### src/rtl/cross_bar_master_agent.sv
// rtl/cross_bar_master_agent.sv - req/ack bus master with command FIFO, ack timeout and response stream
//
// cross_bar_pkg carries the bus widths shared by every cross-bar agent.
//
// cross_bar_master_agent
//   Accepts commands on a valid/ready stream into a FIFO, issues them one at a
//   time as req/addr/cmd/wdata on the cross-bar bus, waits for a one-cycle ack
//   (or aborts after TIMEOUT cycles) and returns one response per command.
//
// Ports
//   clk, areset                     clock, asynchronous active-high reset
//   cmd_valid/ready/write/addr/wdata  command stream in
//   rsp_valid/ready/write/rdata/timeout  response stream out
//   master_req/addr/cmd/wdata       bus request out
//   master_ack/rdata                bus acknowledge and read data in
//   stray_ack                       sticky flag: ack seen with no request outstanding

package cross_bar_pkg;
    localparam int ADDR_W = 32;
    localparam int DATA_W = 32;
    typedef logic [ADDR_W-1:0] addr_t;
    typedef logic [DATA_W-1:0] data_t;
endpackage

module cross_bar_master_agent #(
    parameter int FIFO_DEPTH = 4,
    parameter int TIMEOUT    = 64
) (
    input  logic                             clk,
    input  logic                             areset,
    input  logic                             cmd_valid,
    output logic                             cmd_ready,
    input  logic                             cmd_write,
    input  logic [cross_bar_pkg::ADDR_W-1:0] cmd_addr,
    input  logic [cross_bar_pkg::DATA_W-1:0] cmd_wdata,
    output logic                             rsp_valid,
    input  logic                             rsp_ready,
    output logic                             rsp_write,
    output logic [cross_bar_pkg::DATA_W-1:0] rsp_rdata,
    output logic                             rsp_timeout,
    output logic                             master_req,
    output logic [cross_bar_pkg::ADDR_W-1:0] master_addr,
    output logic                             master_cmd,
    output logic [cross_bar_pkg::DATA_W-1:0] master_wdata,
    input  logic                             master_ack,
    input  logic [cross_bar_pkg::DATA_W-1:0] master_rdata,
    output logic                             stray_ack
);
    localparam int ADDR_W = cross_bar_pkg::ADDR_W;
    localparam int DATA_W = cross_bar_pkg::DATA_W;
    localparam int PTR_W  = $clog2(FIFO_DEPTH);
    localparam int TMR_W  = $clog2(TIMEOUT) + 1;
    localparam logic [TMR_W-1:0] TMR_LAST = TMR_W'(TIMEOUT - 1);

    typedef enum logic [1:0] {
        IDLE = 2'd0,
        REQ  = 2'd1,
        RSP  = 2'd2
    } state_t;

    state_t state, state_next;

    // FIFO storage is not reset: occupancy comes only from the pointers.
    logic              fifo_write [FIFO_DEPTH];
    logic [ADDR_W-1:0] fifo_addr  [FIFO_DEPTH];
    logic [DATA_W-1:0] fifo_wdata [FIFO_DEPTH];

    // Pointers carry one extra wrap bit so full and empty are distinguishable.
    logic [PTR_W:0]    wr_ptr, rd_ptr;
    logic              fifo_empty, fifo_full;
    logic              push, pop;
    logic              done_ack, done_timeout;
    logic [TMR_W-1:0]  timer;

    assign fifo_empty = (wr_ptr == rd_ptr);
    assign fifo_full  = ((wr_ptr ^ rd_ptr) == {1'b1, {PTR_W{1'b0}}});
    assign cmd_ready  = !fifo_full;
    assign push       = cmd_valid && cmd_ready;

    assign master_req = (state == REQ);
    assign rsp_valid  = (state == RSP);

    always_ff @(posedge clk or posedge areset) begin
        if (areset) begin
            state <= IDLE;
        end else begin
            state <= state_next;
        end
    end

    always_comb begin
        state_next   = state;
        pop          = 1'b0;
        done_ack     = 1'b0;
        done_timeout = 1'b0;
        case (state)
            IDLE: begin
                if (!fifo_empty) begin
                    pop        = 1'b1;
                    state_next = REQ;
                end
            end
            REQ: begin
                // Ack takes priority over a timeout landing in the same cycle.
                if (master_ack) begin
                    done_ack   = 1'b1;
                    state_next = RSP;
                end else if (timer == TMR_LAST) begin
                    done_timeout = 1'b1;
                    state_next   = RSP;
                end
            end
            RSP: begin
                if (rsp_ready) begin
                    state_next = IDLE;
                end
            end
            default: state_next = IDLE;
        endcase
    end

    always_ff @(posedge clk) begin
        if (push) begin
            fifo_write[wr_ptr[PTR_W-1:0]] <= cmd_write;
            fifo_addr[wr_ptr[PTR_W-1:0]]  <= cmd_addr;
            fifo_wdata[wr_ptr[PTR_W-1:0]] <= cmd_wdata;
        end
    end

    always_ff @(posedge clk or posedge areset) begin
        if (areset) begin
            wr_ptr       <= '0;
            rd_ptr       <= '0;
            timer        <= '0;
            master_addr  <= '0;
            master_cmd   <= 1'b0;
            master_wdata <= '0;
            rsp_write    <= 1'b0;
            rsp_rdata    <= '0;
            rsp_timeout  <= 1'b0;
            stray_ack    <= 1'b0;
        end else begin
            if (push) begin
                wr_ptr <= wr_ptr + 1'b1;
            end
            if (pop) begin
                rd_ptr       <= rd_ptr + 1'b1;
                master_cmd   <= fifo_write[rd_ptr[PTR_W-1:0]];
                master_addr  <= fifo_addr[rd_ptr[PTR_W-1:0]];
                master_wdata <= fifo_wdata[rd_ptr[PTR_W-1:0]];
                timer        <= '0;
            end else if (state == REQ && !done_ack && !done_timeout) begin
                timer <= timer + 1'b1;
            end
            if (done_ack) begin
                rsp_write   <= master_cmd;
                rsp_rdata   <= master_cmd ? '0 : master_rdata;
                rsp_timeout <= 1'b0;
            end else if (done_timeout) begin
                rsp_write   <= master_cmd;
                rsp_rdata   <= '0;
                rsp_timeout <= 1'b1;
            end
            if (master_ack && !master_req) begin
                stray_ack <= 1'b1;
            end
        end
    end

endmodule

### config.mk
export PLATFORM = ihp-sg13g2
export DESIGN_NAME = cross_bar_master_agent
export DESIGN_NICKNAME = d
export VERILOG_FILES = /design/src/rtl/cross_bar_master_agent.sv
export SDC_FILE = /design/constraint.sdc
export NUM_CORES = 1
export LEC_CHECK = 0
export CORE_ASPECT_RATIO = 0.75
export CORE_MARGIN = 24
export CORE_UTILIZATION = 25
export CTS_CLUSTER_DIAMETER = 30
export CTS_CLUSTER_SIZE = 8
export DETAILED_ROUTE_END_ITERATION = 10
export DONT_BUFFER_PORTS = 1
export PLACE_DENSITY = 0.43
export SLEW_MARGIN = 10
export SYNTH_ARGS = -nofsm -noshare
export SYNTH_HDL_FRONTEND = slang
export SYNTH_SLANG_ARGS = --single-unit
### constraint.sdc
create_clock -name clk -period 4.71 [get_ports clk]
set_input_delay 0.471 -clock clk [delete_from_list [all_inputs] [get_ports clk]]
set_output_delay 0.471 -clock clk [all_outputs]
set_load 0.01 [all_outputs]
-- Yosys cells after proc, flatten, opt, wreduce, memory -nomap -nowiden
Memory sizes are Yosys's and may differ from the RTL's. A register that Yosys moved wholly into a read port is not among the register bits.
Index checks and enable logic that the tools add are counted.
- bits in registers: 50
- bits in writable memories: 260
- input port bits: 102
- word-level logic and storage cells: 58
- memories kept: 3
- memories (memory ; words ; width ; read ports ; clocked after Yosys merged registers in ; write ports ; line ; RTL):
    fifo_addr ; 4 ; 32 ; 1 ; 1 ; 1 ; 65 ; logic [ADDR_W-1:0] fifo_addr [FIFO_DEPTH];
    fifo_wdata ; 4 ; 32 ; 1 ; 1 ; 1 ; 66 ; logic [DATA_W-1:0] fifo_wdata [FIFO_DEPTH];
    fifo_write ; 4 ; 1 ; 1 ; 1 ; 1 ; 64 ; logic fifo_write [FIFO_DEPTH];
- $add $sub $neg: 3
- equality and inequality tests: 8
- muxes and demuxes: 23
- bitwise logic cells: 1
- reductions and logical operators: 12
- operator list (kind ; count):
    $mux W32 ; 3
    $mux W7 ; 2
    $mux W1 ; 13
    $mux W2 ; 4
    $add A7 B1 Y7 const B ; 1
    $eq A7 B6 Y1 const B ; 1
    $add A3 B1 Y3 const B ; 2
    $pmux W2 S3 ; 1
    $logic_and A1 B1 Y1 ; 4
    $logic_not A1 Y1 ; 4
    $reduce_bool A2 Y1 ; 2
    $eq A3 B3 Y1 ; 1
    $eq A3 B3 Y1 const B ; 1
    $ne A3 B1 Y1 const B ; 1
    $reduce_and A3 Y1 ; 1
    $xor A3 B3 Y3 ; 1
    $eq A2 B1 Y1 const B ; 1
    $eq A2 B2 Y1 const B ; 1
    $logic_not A2 Y1 ; 1
    $ne A2 B1 Y1 const B ; 1
    $ne A2 B2 Y1 const B ; 1

-- Logic depth before layout (Yosys ltp)
- depth after elaboration: 8
- depth in mapped cells: 9

-- Worst setup path before layout
Ideal clock, no wire load.
- path type: input -> register
- start: input master_ack
- end: register rsp_rdata[0] (netlist name)
- library setup time: 117 ps
- arrival: 1126 ps
- slack: 3467 ps
- stages: 6
- buffers on the path: 2
- path through: buf_1 > inv_1 > nor3_2 > buf_1 > and2_1 > a21o_1
- longest elaborated chain between the ends: 3
- elaborated cells between the ends (all ways): 6
- those cells by class: mux: 5; reduce/logical: 1
- RTL lines (item ; line ; RTL):
    start: declaration ; 45 ; input logic master_ack,
    $mux W1 ; 105 ; if (master_ack) begin
    $mux W1 ; 96 ; case (state)
    $mux W32 / $reduce_bool A2 Y1 (equally long branches) ; -- ;
    end signal: assignment ; 157 ; rsp_rdata <= master_cmd ? '0 : master_rdata;
    end: declaration ; 39 ; output logic [cross_bar_pkg::DATA_W-1:0] rsp_rdata,
Several ways; a longest one is shown, not always the timed one.
A chain may end at the register's enable or synchronous reset.

-- Final worst setup path
- start: register rd_ptr[1]
- end: memory fifo_wdata[0][10]
- longest elaborated chain between the ends: 6
- RTL lines (item ; line ; RTL):
    start: declaration ; 69 ; logic [PTR_W:0] wr_ptr, rd_ptr;
    start signal: assignment ; 147 ; rd_ptr <= rd_ptr + 1'b1;
    $xor A3 B3 Y3 ; 76 ; assign fifo_full = ((wr_ptr ^ rd_ptr) == {1'b1, {PTR_W{1'b0}}});
    $eq A3 B3 Y1 ; 76 ;
    $logic_not A1 Y1 ; 77 ; assign cmd_ready = !fifo_full;
    $logic_and A1 B1 Y1 ; 78 ; assign push = cmd_valid && cmd_ready;
    $mux W1 ; 123 ; if (push) begin
    $mux W1 (implied by the code) ; 126 ; fifo_wdata[wr_ptr[PTR_W-1:0]] <= cmd_wdata;
    end: declaration ; 66 ;
Every way passes these cells.

==> summary.md <==
| Metric | Value |
|---|---|
| Mapped Area | `0.02943 mm²` |
| Number of well taps | `0` |
| Die Y | `345.2 µm` |
| FP Rows | `77` |
| First-pass GRT wire length | `85,730 µm` |
| Max IR drop VDD | `3.660 mV` |
| GPL Wtd Cong | `0.4928` |
| Startpoint types | `register` |
| Post-Synthesis Cells | `1,021` |
| Finished Layout Cells | `1,555` |
| Clk root buf | `buf_16` |
| Final nets | `1,578` |
| Clock Tree Buf Depth | `4` |
| Hold-fix buffers at CTS | `0` |
| Worst Setup End Kind | `register` |
| Cell Chain, Critical Path | `xnor2_1, and3_1, nor4_2, buf_1, buf_1, mux2_1` |
| Worst reg2reg path startpoint | `rd_ptr[1]` |
| Die Span X | `444.2 µm` |
| # Max-Cap Violations | `0` |
| Failing checks | `max-fanout violations` |
| Die area | `0.1533 mm²` |
| Final worst path period need | `2229 ps` |
| Max-slew violations | `0` |
| P_leak | `5105 nW` |
| Slew of the pin with the lowest slew margin | `803.8 ps` |
| Syn_area_per_cell | `28.83 µm²` |
| Max-fanout violation count | `1` |
| Synth Register Bits | `375` |
| Detailed-placement wirelength estimate | `43,720 µm` |
| Final ANT Viol Nets | `0` |
| CTS buffer count | `163` |
| Tightest Hold Check Type | `input port to register` |
| Initial DRC Count | `248` |
| Critical path type | `register to register` |
| Core area | `0.1153 mm²` |
| Pwr dens | `448.0 mW/mm²` |
| Most common cell after layout, fill and taps aside | `dfrbpq_1` |
| DR vias/cell | `5.825` |
| Initial core utilization | `25.54%` |
| Synth warn | `1` |
| Req. time, crit path | `4970 ps` |
| Critical Path End | `fifo_wdata[0][10]` |
| Post-Route WL | `59,330 µm` |
| Final setup fails | `0` |
| RSZ-0062 raised after global routing | `false` |
| Resized Gates After CTS | `0` |
| Final Hold Viols | `0` |
| Setup Buffers After CTS | `0` |
| Reg-to-reg slack, setup | `2480 ps` |
| Peak Freq | `448.7 MHz` |
| Seq/Total Area, Yosys | `62.42%` |
| Hold Startpoint | `master_ack` |
| Area contributors post-synth | `dfrbpq_1 (62%), mux2_1 (21%), mux4_1 (6.7%)` |
| Crit. Startpoint | `rd_ptr[1]` |
| Reg2Reg Depth | `6` |
| Placed cell count | `1,311` |
| H-tree depth | `5` |
| TritonCTS Sinks | `375` |
| FF-to-FF End | `fifo_wdata[0][10]` |
| Slew headroom | `67.94%` |
| CP arrival | `2490 ps` |
| Reg clk slew, reported paths | `20 ps` |
| Input/output buffers | `0` |
| Critical path's most frequent cell | `buf_1` |
| Largest net degree at the start of global routing | `17` |
| Worst Path Max Fanout | `8` |
| Setup_tns | `0 ps` |
| Total track usage | `5.067%` |
| Unique masters post-synth | `31` |
| Antenna fix cells | `0` |
| Wire length per cell | `38.16 µm` |
| CP max stage delay | `650 ps` |
| Drc violations | `0` |
| Vias in the first global route | `10,380` |
| Synth-to-Final Area Change | `34.40%` |
| Share of cells above drive strength 1 | `13.70%` |
| Initial antenna violation count | `1` |
| Commonest non-fill, non-tap cells in the layout | `dfrbpq_1 (375), mux2_1 (340), tiehi (260), buf_16 (177), buf_1 (101)` |
| Via Count | `9,058` |
| Outcome | `finished, violations left` |
| Slowest CP cell | `nor4_2` |
| CTS tree | `done` |
| Post-synth top area share | `62.42%` |
| Gr ovfl total | `0` |
| Yosys top cell by area | `dfrbpq_1` |
| First-pass iteration count of the detailed router | `5` |
| Setup Skew | `12.13 ps` |
| Boundary pin count | `205` |
| Clock Latency Late Sink | `390 ps` |
| Final period util | `47.32%` |
[worst max-delay path: cells and delay by family, from the launching register on]
family	cells	cell delay (ps)
xor gates and xnor gates	1	120
buffers and inverters	2	650
DFF	1	260
muxes	1	230
and+or+nand+nor	2	840
[cell type report]
cell class | count | area, µm²
sequential | 375 | 18370
tie | 260 | 1887
inverter | 9 | 48.99
clock inverter | 63 | 399.2
multi-input combinational | 565 | 9981
fill | 7006 | 75700
timing repair buffer | 102 | 747.5
clock buffer | 181 | 8123
[per-stage QoR]
step / hold slack [ps] / instance area (µm²) / setup WS, ps / total power [mW] / util, %
floorplan: 265.9 / 31310 / 2059 / 9.813 / -
global placement: 282.9 / 31040 / 2262 / 10.56 / 26.93
detailed placement: 283.4 / 31040 / 2299 / 10.58 / 26.93
CTS: 93.99 / 39560 / 2289 / 17.93 / 34.32
global route: 90.74 / 39560 / 2129 / 18.47 / 34.32
finish: 157.7 / 39560 / 2481 / 17.72 / 34.32
[cell usage after synthesis, drive strengths merged]
cell and number:
dfrbpq 375, mux2 340, buf 71, mux4 52, a21o 35, and2 33
nand3 18, o21ai 18, a22oi 14, nor2 11, inv 9, nor3 6
xnor2 6, nand2b 5, a21oi 4, nand2 4, and3 3, nand3b 3
nand4 3, xor2 3, a221oi 2, nor2b 2, nor4 1, or2 1
or3 1, tiehi 1
[metal layers]
layer   up-vias  wire length, µm  track usage (%)
Metal5        -                0                0
Metal4        0              118                0
Metal3       25            26410            8.455
Metal2     4184            32810            12.16
Metal1     4849                -                -
[worst min-delay path by stage]
stage                       end  slack (ps)  cells past startpoint
global placement      wr_ptr[2]         280                      1
floorplan             wr_ptr[2]         270                      1
finish              rsp_timeout         160                      1
CTS                 rsp_timeout          90                      1
global route        rsp_timeout          90                      1
detailed placement    wr_ptr[2]         280                      1
[state kept, by name, indices dropped and copies added (netlist names)]
name and flops:
fifo_addr 128, fifo_wdata 128, master_addr 32, master_wdata 32, rsp_rdata 32, timer 7, fifo_write 4, rd_ptr 3
wr_ptr 3, state 2, master_cmd 1, rsp_timeout 1, rsp_write 1, stray_ack 1
[cells by family after synthesis]
logic type	Yosys count	synth area share, %
xor gates and xnor gates	9	0.4438
AOI/OAI and AO/OA	73	2.803
and+or+nand+nor	91	2.971
DFF	375	62.42
buffers and inverters	80	3.649
muxes	392	27.69
other	1	0.02466
[where the power goes]
group / switching, mW / total (mW) / internal, mW
logic: 1.23 / 3.24 / 2.00
clock network: 1.73 / 7.29 / 5.56
registers: 0.679 / 7.19 / 6.51
No activity file was read; power rests on OpenSTA's default activity.
